<file path="src/rtl/router_param_if.sv">
// Six-channel flit bus between the mesh and one router tile.
// Channel c occupies bit c of each strobe and slice [c*DW +: DW] of each data bus.
interface router_param_if #(
    parameter int DW = 32
);
    logic [5:0]      valid_i;
    logic [6*DW-1:0] data_i;
    logic [5:0]      ready_o;
    logic [5:0]      valid_o;
    logic [6*DW-1:0] data_o;
    logic [5:0]      ready_i;
    logic [5:0]      drop_o;

    modport master (
        output valid_i, data_i, ready_i,
        input  ready_o, valid_o, data_o, drop_o
    );

    modport slave (
        input  valid_i, data_i, ready_i,
        output ready_o, valid_o, data_o, drop_o
    );
endinterface

</file>
<file path="src/rtl/router_param.sv">
// Six-port mesh router: per-input FIFOs, XY route computation, and per-output
// round-robin allocation with wormhole locking from head to tail.
module router_param #(
    parameter int            DW         = 32,
    parameter int            CW         = 4,
    parameter int            DEPTH      = 4,
    parameter logic [CW-1:0] LocalRID_X = '0,
    parameter logic [CW-1:0] LocalRID_Y = '0
) (
    input logic           clk,
    input logic           rst,
    router_param_if.slave bus
);
    localparam int NP = 6;
    localparam int AW = $clog2(DEPTH);

    typedef enum logic [2:0] {
        PORT_N = 3'd0,
        PORT_W = 3'd1,
        PORT_S = 3'd2,
        PORT_E = 3'd3,
        PORT_L = 3'd4,
        PORT_B = 3'd5
    } port_e;

    logic [DW-1:0] fifo_mem [NP][DEPTH];
    logic [AW:0]   wr_ptr_q [NP];
    logic [AW:0]   wr_ptr_d [NP];
    logic [AW:0]   rd_ptr_q [NP];
    logic [AW:0]   rd_ptr_d [NP];
    logic [NP-1:0] lock_vld_q, lock_vld_d;
    logic [2:0]    lock_src_q [NP];
    logic [2:0]    lock_src_d [NP];
    logic [2:0]    rr_ptr_q   [NP];
    logic [2:0]    rr_ptr_d   [NP];

    logic [NP-1:0] empty, full, is_head, is_tail, bound, stray, push, pop, xfer;
    logic [DW-1:0] front [NP];
    port_e         route [NP];
    logic [NP-1:0] req   [NP];

    function automatic port_e route_of(input logic [DW-1:0] f);
        logic [CW-1:0] dst_x;
        logic [CW-1:0] dst_y;
        logic          bnd;
        dst_x = f[DW-3 -: CW];
        dst_y = f[DW-3-CW -: CW];
        bnd   = f[DW-3-2*CW];
        if (dst_x > LocalRID_X) return PORT_E;
        if (dst_x < LocalRID_X) return PORT_W;
        if (dst_y > LocalRID_Y) return PORT_S;
        if (dst_y < LocalRID_Y) return PORT_N;
        return bnd ? PORT_B : PORT_L;
    endfunction

    // NOTE: every signal written in an always_comb gets a default first, so no path can infer a latch.
    always_comb begin : input_side
        empty   = '0;
        full    = '0;
        is_head = '0;
        is_tail = '0;
        bound   = '0;
        stray   = '0;
        for (int i = 0; i < NP; i++) begin
            empty[i]   = (wr_ptr_q[i] == rd_ptr_q[i]);
            full[i]    = (wr_ptr_q[i][AW] != rd_ptr_q[i][AW]) &&
                         (wr_ptr_q[i][AW-1:0] == rd_ptr_q[i][AW-1:0]);
            front[i]   = fifo_mem[i][rd_ptr_q[i][AW-1:0]];
            // Type bit DW-2 set means head or single; bit DW-1 set means tail or single.
            is_head[i] = !empty[i] && front[i][DW-2];
            is_tail[i] = front[i][DW-1];
            route[i]   = route_of(front[i]);
            for (int o = 0; o < NP; o++) begin
                if (lock_vld_q[o] && (lock_src_q[o] == 3'(i))) bound[i] = 1'b1;
            end
            stray[i]   = !empty[i] && !bound[i] && !front[i][DW-2];
        end
    end

    always_comb begin : requests
        for (int o = 0; o < NP; o++) begin
            req[o] = '0;
            for (int i = 0; i < NP; i++) begin
                req[o][i] = !lock_vld_q[o] && is_head[i] && !bound[i] &&
                            (route[i] == port_e'(o));
            end
        end
    end

    always_comb begin : switch_traversal
        bus.valid_o = '0;
        bus.data_o  = '0;
        xfer        = '0;
        pop         = stray;
        for (int o = 0; o < NP; o++) begin
            if (lock_vld_q[o]) begin
                bus.valid_o[o]         = !empty[lock_src_q[o]];
                bus.data_o[o*DW +: DW] = front[lock_src_q[o]];
                xfer[o]                = bus.valid_o[o] && bus.ready_i[o];
                if (xfer[o]) pop[lock_src_q[o]] = 1'b1;
            end
        end
    end

    always_comb begin : allocation
        logic grant_vld;
        int   grant;
        int   idx;
        grant_vld  = 1'b0;
        grant      = 0;
        idx        = 0;
        lock_vld_d = lock_vld_q;
        for (int o = 0; o < NP; o++) begin
            lock_src_d[o] = lock_src_q[o];
            rr_ptr_d[o]   = rr_ptr_q[o];
            if (lock_vld_q[o]) begin
                if (xfer[o] && is_tail[lock_src_q[o]]) lock_vld_d[o] = 1'b0;
            end else begin
                grant_vld = 1'b0;
                grant     = 0;
                for (int k = 0; k < NP; k++) begin
                    idx = (int'(rr_ptr_q[o]) + k) % NP;
                    if (!grant_vld && req[o][idx]) begin
                        grant_vld = 1'b1;
                        grant     = idx;
                    end
                end
                if (grant_vld) begin
                    lock_vld_d[o] = 1'b1;
                    lock_src_d[o] = 3'(grant);
                    rr_ptr_d[o]   = (grant == NP - 1) ? 3'd0 : 3'(grant + 1);
                end
            end
        end
    end

    always_comb begin : fifo_pointers
        push = bus.valid_i & ~full;
        for (int i = 0; i < NP; i++) begin
            wr_ptr_d[i] = wr_ptr_q[i] + (AW+1)'(push[i]);
            rd_ptr_d[i] = rd_ptr_q[i] + (AW+1)'(pop[i]);
        end
    end

    assign bus.ready_o = ~full;
    assign bus.drop_o  = stray;

    // NOTE: sequential state uses non-blocking assignments so every flop samples pre-edge values.
    always_ff @(posedge clk or posedge rst) begin
        if (rst) begin
            lock_vld_q <= '0;
            for (int i = 0; i < NP; i++) begin
                wr_ptr_q[i]   <= '0;
                rd_ptr_q[i]   <= '0;
                lock_src_q[i] <= '0;
                rr_ptr_q[i]   <= '0;
            end
        end else begin
            lock_vld_q <= lock_vld_d;
            for (int i = 0; i < NP; i++) begin
                wr_ptr_q[i]   <= wr_ptr_d[i];
                rd_ptr_q[i]   <= rd_ptr_d[i];
                lock_src_q[i] <= lock_src_d[i];
                rr_ptr_q[i]   <= rr_ptr_d[i];
            end
        end
    end

    // NOTE: FIFO storage is not reset; emptiness comes from the pointers, and data_o is zero while unlocked.
    always_ff @(posedge clk) begin
        for (int i = 0; i < NP; i++) begin
            if (push[i]) fifo_mem[i][wr_ptr_q[i][AW-1:0]] <= bus.data_i[i*DW +: DW];
        end
    end
endmodule
</file>
<file path="src/flat_wrapper.sv">
// flat-port wrapper written by rule: the top's interface ports become plain ports
module router_param_flat 
#(
    parameter int            DW         = 32,
    parameter int            CW         = 4,
    parameter int            DEPTH      = 4,
    parameter logic [CW-1:0] LocalRID_X = '0,
    parameter logic [CW-1:0] LocalRID_Y = '0
)
  (clk, rst, bus_valid_i, bus_data_i, bus_ready_i, bus_ready_o, bus_valid_o, bus_data_o, bus_drop_o);
  router_param_if #(.DW(DW)) bus_i ();
  input logic clk;
  input logic rst;
  input wire logic [$bits(bus_i.valid_i)-1:0] bus_valid_i;
  input wire logic [$bits(bus_i.data_i)-1:0] bus_data_i;
  input wire logic [$bits(bus_i.ready_i)-1:0] bus_ready_i;
  output wire logic [$bits(bus_i.ready_o)-1:0] bus_ready_o;
  output wire logic [$bits(bus_i.valid_o)-1:0] bus_valid_o;
  output wire logic [$bits(bus_i.data_o)-1:0] bus_data_o;
  output wire logic [$bits(bus_i.drop_o)-1:0] bus_drop_o;
  assign bus_i.valid_i = bus_valid_i;
  assign bus_i.data_i = bus_data_i;
  assign bus_i.ready_i = bus_ready_i;
  assign bus_ready_o = bus_i.ready_o;
  assign bus_valid_o = bus_i.valid_o;
  assign bus_data_o = bus_i.data_o;
  assign bus_drop_o = bus_i.drop_o;
  router_param #(.DW(DW), .CW(CW), .DEPTH(DEPTH), .LocalRID_X(LocalRID_X), .LocalRID_Y(LocalRID_Y)) u_core (.clk(clk), .rst(rst), .bus(bus_i));
endmodule
</file>
<file path="config.mk">
export PLATFORM = asap7
export DESIGN_NAME = router_param_flat
export DESIGN_NICKNAME = d
export VERILOG_FILES = /design/src/rtl/router_param_if.sv /design/src/rtl/router_param.sv /design/src/flat_wrapper.sv
export SDC_FILE = /design/constraint.sdc
export NUM_CORES = 1
export LEC_CHECK = 0
export ABC_AREA = 1
export BUFFER_PORTS_ARGS = -buffer_cell BUFx2_ASAP7_75t_R
export CORE_MARGIN = 1
export CORE_UTILIZATION = 37
export CORNER = WC
export DETAILED_ROUTE_END_ITERATION = 6
export PLACE_DENSITY = 0.56
export RECOVER_POWER = 50
export SLEW_MARGIN = 5
export SYNTH_ARGS = -nofsm -noshare
export SYNTH_HDL_FRONTEND = slang
export SYNTH_SLANG_ARGS = --single-unit
</file>
<file path="constraint.sdc">
# times in ps, capacitances in fF
create_clock -name clk -period 1734 [get_ports clk]
set_clock_uncertainty 5 [all_clocks]
set_input_delay 86.7 -clock clk [delete_from_list [all_inputs] [get_ports clk]]
set_output_delay 86.7 -clock clk [all_outputs]
set_load 0.5 [all_outputs]
</file>
==> results of run 1 <==
## worst max-delay path: stages (launching register included)
cell	delay, ps
DFFASRHQNx1_ASAP7_75t_R	121
BUFx2_ASAP7_75t_R	234
OAI21x1_ASAP7_75t_R	59
NOR2x1_ASAP7_75t_R	30
NOR2x1_ASAP7_75t_R	78
NAND2x2_ASAP7_75t_R	61
INVx2_ASAP7_75t_R	25
NAND2x1_ASAP7_75t_R	47
NOR2x1_ASAP7_75t_R	48
AOI21x1_ASAP7_75t_R	38
NOR2x2_ASAP7_75t_R	39
NOR2x2_ASAP7_75t_R	29
INVx2_ASAP7_75t_R	16
AOI21x1_ASAP7_75t_R	39
NAND3x2_ASAP7_75t_R	41
NOR2x2_ASAP7_75t_R	41
NAND2x2_ASAP7_75t_R	26
NOR2x2_ASAP7_75t_R	39
INVx1_ASAP7_75t_R	31
AND2x2_ASAP7_75t_R	41
AOI21x1_ASAP7_75t_R	18
## area by class of cell
cell class                 count  area (sq um)
clock inverter                17         3.266
tap                          413         12.04
sequential                   834         249.0
tie                           66         2.887
timing repair buffer         698         51.50
multi-input combinational   4585         442.7
clock buffer                  73         24.93
fill                       10190          1193
inverter                     257         12.95
## through the flow
stage	utilization (%)	instance area, sq um	cells
final	40.13	799.3	6943
after global routing	40.13	799.3	6943
after CTS	40.19	800.5	6943
after detailed placement	38.05	758.0	6657
after global placement	38.05	758.0	6657
after floorplan	-	744.7	6189
## metal layers
layer,GRT usage [%],share of wire [%],vias to the layer above
M1,-,-,21290
M2,28.54,38,31890
M3,25.09,47,3441
M4,4.729,11,464
M5,2.751,3.4,6
M6,0,0.017,2
M7,0.07026,0.063,-
## logic make-up (layout without fill, tap and decap cells)
logic type	count (synthesis)	after routing	share of synthesized area, %
flops	834	834	33.56
simple gates	2097	2097	26.32
compound gates	2432	2432	32.21
buf+inv	704	1045	6.679
other cells	1	66	0.005896
xor+xnor	56	56	1.223
## sequential cells by signal, indices dropped and copies added, names as in the netlist
| signal | count |
|---|---|
| u_core.fifo_mem | 768 |
| u_core.rd_ptr_q | 18 |
| u_core.wr_ptr_q | 18 |
| u_core.lock_src_q | 12 |
| u_core.rr_ptr_q | 12 |
| u_core.lock_vld_q | 6 |
## how the worst min path moves through the flow
stage | cells past startpoint | slack, ps | to | from
after floorplan | 1 | 94 | u_core.fifo_mem[0][32]$_DFFE_PP_ | bus_data_i[0]
after global placement | 2 | 99 | u_core.fifo_mem[5][64]$_DFFE_PP_ | u_core.fifo_mem[5][64]$_DFFE_PP_
after detailed placement | 2 | 100 | u_core.fifo_mem[1][14]$_DFFE_PP_ | u_core.fifo_mem[1][14]$_DFFE_PP_
after CTS | 3 | 0.7 | u_core.fifo_mem[5][49]$_DFFE_PP_ | bus_data_i[177]
after global routing | 3 | 7 | u_core.fifo_mem[1][105]$_DFFE_PP_ | bus_data_i[41]
final | 3 | 16 | u_core.fifo_mem[5][32]$_DFFE_PP_ | bus_data_i[160]
## cell usage in the layout (no fill, tap or decap), types with 11 or more instances in the layout
cell | netlist | layout
DFFASRHQNx1_ASAP7_75t_R | 66 | 66
INVx1_ASAP7_75t_R | 217 | 206
INVx2_ASAP7_75t_R | 19 | 25
NAND2x2_ASAP7_75t_R | 26 | 26
NOR2x1_ASAP7_75t_R | 1272 | 1281
AND3x1_ASAP7_75t_R | 87 | 87
AO22x1_ASAP7_75t_R | 159 | 159
OR2x2_ASAP7_75t_R | 28 | 28
AOI21x1_ASAP7_75t_R | 111 | 111
AO32x1_ASAP7_75t_R | 21 | 21
BUFx3_ASAP7_75t_R | 13 | 11
XNOR2x2_ASAP7_75t_R | 18 | 18
BUFx2_ASAP7_75t_R | 389 | 686
NOR2x2_ASAP7_75t_R | 49 | 40
OAI21x1_ASAP7_75t_R | 183 | 183
OR3x1_ASAP7_75t_R | 34 | 34
NAND2x1_ASAP7_75t_R | 276 | 276
AOI22x1_ASAP7_75t_R | 12 | 12
AO21x1_ASAP7_75t_R | 1504 | 1504
OAI22x1_ASAP7_75t_R | 42 | 42
DFFHQNx1_ASAP7_75t_R | 768 | 768
INVx3_ASAP7_75t_R | 6 | 14
BUFx24_ASAP7_75t_R | 0 | 48
TIEHIx1_ASAP7_75t_R | 1 | 66
NOR3x1_ASAP7_75t_R | 26 | 26
NAND3x1_ASAP7_75t_R | 56 | 56
XOR2x2_ASAP7_75t_R | 32 | 32
AND2x2_ASAP7_75t_R | 231 | 231
OA21x2_ASAP7_75t_R | 371 | 371
## cells in the mapped netlist, types with 87 or more instances
cell type,count
AO21x1_ASAP7_75t_R,1504
NOR2x1_ASAP7_75t_R,1272
DFFHQNx1_ASAP7_75t_R,768
BUFx2_ASAP7_75t_R,389
OA21x2_ASAP7_75t_R,371
NAND2x1_ASAP7_75t_R,276
AND2x2_ASAP7_75t_R,231
INVx1_ASAP7_75t_R,217
OAI21x1_ASAP7_75t_R,183
AO22x1_ASAP7_75t_R,159
AOI21x1_ASAP7_75t_R,111
AND3x1_ASAP7_75t_R,87
==> impl_summary.txt, run 1 <==
----------------------------------------------------
[Run status]
  Status ... complete, but fails checks
  Violations in the final reports ... max-slew violations

[Synthesis]
  Number of synthesized register bits ... 834
  Cell area after technology mapping ... 741.8 sq um
  Cells after synthesis ... a little over 6k
  Yosys warning total ... 1
  Share of flip-flops with an asynchronous set or reset ... just under 8%
  Library cell with the largest summed area after synthesis ... DFFHQNx1_ASAP7_75t_R
  Netlist cell types ... 50
  Post-synth top area share ... around 30%
  Synth top area cells ... DFFHQNx1_ASAP7_75t_R (30%), AO21x1_ASAP7_75t_R (18%), NOR2x1_ASAP7_75t_R (15%)
  Portion of the post-synthesis area used by sequential elements ... between 30% and 40%
  Synthesized area divided by synthesized cell count ... roughly 0.12 sq um
  Primary FF master, synth ... DFFHQNx1_ASAP7_75t_R

[Worst setup path]
  R2r worst-path depth ... 20
  Worst R2R Setup Slack ... roughly 550 ps
  Data required time at the worst endpoint ... roughly 1800 ps
  Launch instance of the worst register-to-register path ... u_core.rd_ptr_q[15]$_DFF_PP0_
  Critical Path Start Type ... flop
  Largest fanout on the critical path ... roughly 70
  Worst r2r dst ... u_core.lock_src_q[0]$_DFFE_PP0P_
  Setup crit end ... u_core.lock_src_q[0]$_DFFE_PP0P_
  Crit. Startpoint ... u_core.rd_ptr_q[15]$_DFF_PP0_
  Setup CP Type ... reg -> reg
  Endpoint class of the critical path ... flop
  Endpoint arrival time on the critical path ... approximately 1300 ps

[Clock tree]
  CTS clock-pin slew for the worst setup and hold paths ... 23 ps
  Number of H-tree branching levels ... 2
  Insertion delay of the later-clocked pin in the worst-skew pair ... approximately 130 ps
  Number of buffers between clock root and the deepest sink ... 3
  TritonCTS clock tree ... built
  CTS Root Buffer Type ... BUFx16f_ASAP7_75t_R
  Buffers inserted during post-CTS setup optimization ... 0
  Cells resized by post-CTS repair ... 0
  CTS buffer count ... between 40 and 50
  Hold Buf Count CTS ... approximately 200
  Number of sinks on the clock net ... about 830

[Routing]
  Residual antenna-violating net count after detailed routing ... 0
  Wire length per cell after detailed routing ... about 3.4 microns
  DRC violation total after the first TritonRoute iteration ... 1,153
  DRC violation count after routing ... 0
  Detailed-route wire length ... 23,940 microns
  Detailed-route vias per instance ... slightly above 8
  Routed length on M2 ... approximately 9000 microns
  Wire length on M3 ... roughly 11,000 microns
  Pre-antenna DRT Iters ... 5
  Vias after detailed routing ... around 57k
  WL M4 ... 2681 microns

[STA]
  Count of final setup violators ... 0
  Pin slew with the least headroom to its limit ... 505.2 ps
  Final min period ... 1184 ps
  Final WS setup ... 549.7 ps
  Setup tns final ... 0 ps
  Slew headroom ... -57.89%
  Final Slew Violations ... a little over 900
  Smallest hold slack ... roughly 16 ps
  Final Hold Violating Endpoints ... 0
  Setup repair after global routing missed its margin ... false
  Period utilization ... between 60% and 70%
  Peak Freq ... between 0.8 and 0.9 GHz

[Global routing]
  Overall global routing resource usage ... roughly an eighth
  Final global-route overflow total ... 0
  Largest net degree at the start of global routing ... 76
  Via count of the first global-routing pass ... 49.42k
  First-pass GRT wire length ... ~33,000 microns

[Layout]
  Number of antenna diodes ... 0
  Layout Area Growth over Synthesis ... 7.746%
  Share of layout cells above drive strength 1 ... around a quarter
  Final layout net count ... approximately 6.7k

[Placed design]
  IO Port Bufs ... a little over 400
  Setup Slack @ Placement ... 704.2 ps
  Detailed placement HPWL ... ~18,000 microns
  Global placer's final weighted congestion ... between 0.6 and 0.7

[Floorplan]
  Die area ... 0.002188 sq mm
  Core Footprint ... 0.001992 sq mm
  DIE HEIGHT ... about 47 microns
  Row count ... roughly 170
  Number of I/O pins ... around 420
  Initial Utilization ... between 30 and 40%
  Die extent in x ... around 47 microns

[Worst hold path]
  HP Class ... in -> reg

[Flow run]
  Reported max-cap violation count ... 0

----------------------------------------------------
Power of run 1 is not shown: default switching activity piles up to over one toggle a cycle in this logic, so the estimate is an artifact.
==> run 2, diff against run 1 <==
==> constraint.sdc (replaced) <==
# times in ps, capacitances in fF
create_clock -name clk -period 1190 [get_ports clk]
set_clock_uncertainty 5 [all_clocks]
set_input_delay 59.5 -clock clk [delete_from_list [all_inputs] [get_ports clk]]
set_output_delay 59.5 -clock clk [all_outputs]
set_load 0.5 [all_outputs]
==> impl_summary.txt, run 2 (synthesis results as in run 1) <==
----------------------------------------------------
[Run status]
  Status ... complete, but fails checks
  Violations in the final reports ... max-slew violations

[Layout]
  Layout Area Growth over Synthesis ... 10.18%
  Utilization after layout ... just over 40%
  Number of flip-flops in the largest register ... 768
  Most frequent standard cell in the layout excluding fill and tap cells ... AO21x1_ASAP7_75t_R
  Final layout net count ... around 6.9k
  Most frequent cells in the layout ... AO21x1_ASAP7_75t_R (1,504), NOR2x1_ASAP7_75t_R (1,281), BUFx2_ASAP7_75t_R (919), DFFHQNx1_ASAP7_75t_R (768), OA21x2_ASAP7_75t_R (371)
  Share of layout cells above drive strength 1 ... between 20% and 30%
  Number of antenna diodes ... 0
  Count of placed standard cells in the final layout, fillers left out ... between 7k and 8k

[STA]
  Final Slew Violations ... 769
  Final min period ... ~1000 ps
  Setup repair after global routing missed its margin ... false
  Slew headroom ... -70.66%
  Final Hold Violating Endpoints ... 0
  Pin slew with the least headroom to its limit ... ~550 ps
  Count of final setup violators ... 0
  Setup tns final ... 0 ps
  Period utilization ... a little under nine tenths
  Peak Freq ... 0.9832 GHz

[Clock tree]
  Insertion delay of the later-clocked pin in the worst-skew pair ... ~130 ps
  Number of H-tree branching levels ... 2
  Number of buffers between clock root and the deepest sink ... 3
  CTS clock-pin slew for the worst setup and hold paths ... between 20 and 25 ps
  Number of sinks on the clock net ... between 800 and 900
  CTS Root Buffer Type ... BUFx16f_ASAP7_75t_R
  CTS buffer count ... 50
  TritonCTS clock tree ... built

[Floorplan]
  Core Footprint ... roughly 0.0020 sq mm
  Initial Utilization ... a little under two fifths
  Die extent in x ... 46.78 microns
  DIE HEIGHT ... around 47 microns
  Die area ... ~0.0022 sq mm
  Row count ... 165
  Number of I/O pins ... 416

[Placed design]
  Global placer's final weighted congestion ... a little over 0.6
  Detailed placement HPWL ... approximately 18,000 microns
  Dpl cells ... roughly 6.7k
  IO Port Bufs ... roughly 420

[Worst setup path]
  Endpoint arrival time on the critical path ... between 1000 and 1500 ps
  Setup CP Type ... reg -> reg
  Longest individual stage delay on the worst path ... roughly 170 ps
  Critical-path cell list ... INVx3 > NOR2x1 > OAI22x1 > NOR2x2 > NAND2x2 > NOR2x2 > NAND3x1 > AOI21x1 > AOI211x1 > NAND3x2 > OR3x1 > NOR2x2 > INVx1 > NAND2x2 > OA21x2
  Data required time at the worst endpoint ... between 1000 and 1500 ps
  Largest fanout on the critical path ... 37
  Critical Path Start Type ... flop
  Most common cell type on the critical path ... NOR2x2_ASAP7_75t_R
  Endpoint class of the critical path ... flop
  Worst-path cell with the longest stage delay ... DFFASRHQNx1_ASAP7_75t_R
  Number of buffer and inverter instances along the worst setup path ... 2
  Cell family with the largest share of critical-path delay ... simple AND/OR/NAND/NOR gates

[Routing]
  Residual antenna-violating net count after detailed routing ... 0
  Wire length on M3 ... between 10,000 and 15,000 microns
  WL M4 ... 2726 microns
  DRC violation total after the first TritonRoute iteration ... about 1.1k
  DRC violation count after routing ... 0
  Detailed-route vias per instance ... 8.123
  Vias after detailed routing ... between 50k and 60k
  Pre-antenna DRT Iters ... 5
  Detailed-route wire length ... between 20,000 and 25,000 microns
  Routed length on M2 ... just over 9000 microns
  Wire length per cell after detailed routing ... around 3.4 microns

[Flow run]
  Reported max-cap violation count ... 0

[Global routing]
  Overall global routing resource usage ... between 10% and 20%
  Final global-route overflow total ... 0
  Via count of the first global-routing pass ... 50.25k
  Largest net degree at the start of global routing ... 75
  First-pass GRT wire length ... approximately 34,000 microns

[Worst hold path]
  HP Class ... in -> reg

----------------------------------------------------
==> run 2: cell types whose count changed in the layout (fill, tap and decap cells not counted), sizes merged <==
cell	delta
BUF	+242
INV	+3
CKINVDC	-3
==> run 2: worst paths after layout <==
| check | depth (start not counted) | startpoint | end | slack, ps |
|---|---|---|---|---|
| max in group asynchronous | 5 | rst | u_core.wr_ptr_q[7]$_DFF_PP0_ | 741 |
| hold reg to reg | 2 | u_core.fifo_mem[5][64]$_DFFE_PP_ | u_core.fifo_mem[5][64]$_DFFE_PP_ | 100 |
| setup / recovery | 15 | u_core.rd_ptr_q[6]$_DFF_PP0_ | u_core.lock_src_q[9]$_DFFE_PP0P_ | 173 |
| setup reg to reg | 15 | u_core.rd_ptr_q[6]$_DFF_PP0_ | u_core.lock_src_q[9]$_DFFE_PP0P_ | 173 |
| hold / removal | 4 | bus_data_i[162] | u_core.fifo_mem[5][2]$_DFFE_PP_ | 15 |
| min in group asynchronous | 4 | rst | u_core.rd_ptr_q[0]$_DFF_PP0_ | 133 |
==> run 2: final cells by class <==
| class | count | area, sq um |
|---|---|---|
| repair buffers | 937 | 69.15 |
| clock inverters | 17 | 2.508 |
| tie cells | 66 | 2.887 |
| flip-flops and latches | 834 | 249.0 |
| fillers | 10200 | 1175 |
| multi-input cells | 4585 | 442.6 |
| well taps | 413 | 12.04 |
| clock buffers | 76 | 26.20 |
| inverters | 257 | 12.93 |
==> run 2: stage by stage <==
step           hold WS (ps)  area, sq um  setup WS [ps]
3_3_place_gp          99.81        758.7          218.5
4_1_cts             0.05546        818.8          178.9
2_1_floorplan         67.23        744.7          417.4
6_report              14.94        817.3          172.9
3_5_place_dp          99.27        758.7          202.8
5_1_grt               6.646        817.3          127.8
==> run 2: tightest hold or removal path, delay by kind of cell <==
kind	cells	cell delay (ps)
buffers and inverters	3	80
AO/OA/AOI/OAI	1	32
==> run 2: metal layers <==
| metal | vias up | track usage [%] | part of all wire, % |
|---|---|---|---|
| M7 | - | 0.007528 | 0.025 |
| M6 | 2 | 0 | 0.0041 |
| M5 | 5 | 2.746 | 3.3 |
| M4 | 479 | 4.662 | 11 |
| M3 | 3688 | 25.33 | 47 |
| M2 | 32410 | 29.33 | 38 |
| M1 | 21780 | - | - |
==> run 2: timing repair <==
item,4_1_cts,5_1_grt
endpoints found under the hold margin,808,0
setup buffers,0,0
resized for setup,0,0
hold buffers,430,0
Power of run 2 is left out for the same reason.
==> run 3, diff against run 2 <==
--- a/config.mk
+++ b/config.mk
@@ -11,7 +11,6 @@
 export CORE_UTILIZATION = 37
 export CORNER = WC
 export DETAILED_ROUTE_END_ITERATION = 6
-export PLACE_DENSITY = 0.56
 export RECOVER_POWER = 50
 export SLEW_MARGIN = 5
 export SYNTH_ARGS = -nofsm -noshare
==> impl_summary.txt, run 3 (synthesis results as in run 1) <==
----------------------------------------------------
[Worst setup path]
  Setup CP Type ... reg -> reg
  Crit. Startpoint ... u_core.rd_ptr_q[12]$_DFF_PP0_
  Launch instance of the worst register-to-register path ... u_core.rd_ptr_q[12]$_DFF_PP0_
  Worst r2r dst ... u_core.rr_ptr_q[0]$_DFFE_PP0P_
  Critical Path Start Type ... flop
  R2r worst-path depth ... 19
  Largest fanout on the critical path ... 67
  Worst R2R Setup Slack ... roughly 130 ps
  Endpoint class of the critical path ... flop
  Data required time at the worst endpoint ... around 1300 ps
  Endpoint arrival time on the critical path ... 1143 ps

[Floorplan]
  Die area ... 0.002188 sq mm
  Core Footprint ... roughly 0.002 sq mm
  DIE HEIGHT ... 46.78 microns
  Number of I/O pins ... roughly 420
  Row count ... between 150 and 200
  Die extent in x ... about 47 microns
  Initial Utilization ... around 37%

[STA]
  Final Slew Violations ... approximately 900
  Peak Freq ... 0.9469 GHz
  Smallest hold slack ... approximately 12 ps
  Setup tns final ... 0 ps
  Final min period ... about 1100 ps
  Count of final setup violators ... 0
  Slew headroom ... -66.46%
  Period utilization ... approximately nine tenths
  Setup repair after global routing missed its margin ... false
  Pin slew with the least headroom to its limit ... around 530 ps
  Final Hold Violating Endpoints ... 0

[Clock tree]
  Number of buffers between clock root and the deepest sink ... 3
  CTS buffer count ... between 40 and 50
  CTS clock-pin slew for the worst setup and hold paths ... around 26 ps
  Number of H-tree branching levels ... 2
  Number of sinks on the clock net ... around 830
  TritonCTS clock tree ... built
  Cells resized by post-CTS repair ... 0
  Buffers inserted during post-CTS setup optimization ... 0
  CTS Root Buffer Type ... BUFx16f_ASAP7_75t_R
  Insertion delay of the later-clocked pin in the worst-skew pair ... approximately 130 ps
  Hold Buf Count CTS ... 417

[Routing]
  Detailed-route wire length ... approximately 24,000 microns
  DRC violation total after the first TritonRoute iteration ... ~1.2k
  DRC violation count after routing ... 0
  Vias after detailed routing ... 58.86k
  Pre-antenna DRT Iters ... 5
  Residual antenna-violating net count after detailed routing ... 0
  Detailed-route vias per instance ... approximately 8.2
  Wire length per cell after detailed routing ... ~3.4 microns

[Run status]
  Status ... complete, but fails checks
  Violations in the final reports ... max-slew violations

[Worst hold path]
  Hold Startpoint ... bus_data_i[116]
  Hold-critical path endpoint ... u_core.fifo_mem[3][52]$_DFFE_PP_
  Worst Hold Depth ... 4
  HP Class ... in -> reg

[Global routing]
  First-pass GRT wire length ... between 30,000 and 40,000 microns
  Largest net degree at the start of global routing ... between 70 and 80
  Final global-route overflow total ... 0
  Overall global routing resource usage ... around an eighth
  Via count of the first global-routing pass ... approximately 51k

[Layout]
  Number of antenna diodes ... 0
  Share of layout cells above drive strength 1 ... between 20% and 30%
  Most frequent cells in the layout ... AO21x1_ASAP7_75t_R (1,504), NOR2x1_ASAP7_75t_R (1,281), BUFx2_ASAP7_75t_R (908), DFFHQNx1_ASAP7_75t_R (768), OA21x2_ASAP7_75t_R (371)
  Area of the multi-input gates ... roughly 440 sq um
  Number of flip-flops in the largest register ... roughly 770
  Count of placed standard cells in the final layout, fillers left out ... approximately 7k
  Final-layout fill cell count ... between 9k and 10k
  Area taken by flip-flops and latches ... between 200 and 250 sq um
  Final layout net count ... about 7k
  Layout Area Growth over Synthesis ... 10.12%
  Most frequent standard cell in the layout excluding fill and tap cells ... AO21x1_ASAP7_75t_R

[Placed design]
  Detailed placement HPWL ... roughly 18,000 microns
  IO Port Bufs ... 415
  Dpl cells ... 6,656
  Global placer's final weighted congestion ... ~0.62

[Flow run]
  Reported max-cap violation count ... 0

----------------------------------------------------
## run 3: metal layers
metal / wire length (microns) / global-route usage [%] / vias up
M5: 799 / 2.757 / 18
M1: - / - / 21730
M7: 25 / 0.1129 / -
M2: 8573 / 27.52 / 32680
M3: 11440 / 25.60 / 3887
M6: 22 / 0.03934 / 4
M4: 3143 / 5.593 / 546
## run 3: metrics by stage
stage	utilization (%)	setup slack [ps]	area, sq um
floorplan	-	417.4	744.7
global placement	38.05	251.6	758.0
detailed placement	38.05	241.3	758.0
CTS	41.07	234.6	818.1
global route	41.01	104.7	816.9
finish	41.01	133.9	816.9
## run 3: worst max-delay path: stages, from the launching register on
cell and delay (ps):
DFFASRHQNx1_ASAP7_75t_R 102, BUFx2_ASAP7_75t_R 218, OAI21x1_ASAP7_75t_R 60, NOR2x1_ASAP7_75t_R 50, NOR2x2_ASAP7_75t_R 41, NOR2x1_ASAP7_75t_R 32
NAND2x2_ASAP7_75t_R 26, NOR2x1_ASAP7_75t_R 44, AOI21x1_ASAP7_75t_R 35, NOR2x2_ASAP7_75t_R 34, NOR2x2_ASAP7_75t_R 31, INVx2_ASAP7_75t_R 17
AOI21x1_ASAP7_75t_R 31, NAND3x2_ASAP7_75t_R 48, NOR2x2_ASAP7_75t_R 45, NAND2x2_ASAP7_75t_R 34, NOR2x2_ASAP7_75t_R 44, INVx1_ASAP7_75t_R 32
AND2x2_ASAP7_75t_R 39, AO21x2_ASAP7_75t_R 26
## run 3: worst max path at each step
stage	slack, ps	endpoint
3_5_place_dp	241	u_core.lock_src_q[0]$_DFFE_PP0P_
5_1_grt	105	u_core.lock_src_q[9]$_DFFE_PP0P_
2_1_floorplan	417	u_core.lock_src_q[9]$_DFFE_PP0P_
6_report	134	u_core.rr_ptr_q[0]$_DFFE_PP0P_
3_3_place_gp	252	u_core.rr_ptr_q[1]$_DFFE_PP0P_
4_1_cts	235	u_core.lock_src_q[0]$_DFFE_PP0P_
## run 3: final cells by class
cell class                 count  share of cell area [%]
tap                          413                   1.474
clock buffer                  72                   3.268
tie                           66                  0.3534
inverter                     257                   1.581
multi-input combinational   4585                   54.20
timing repair buffer         918                   8.277
clock inverter                19                  0.3677
sequential                   834                   30.48
Power of run 3 is left out for the same reason.
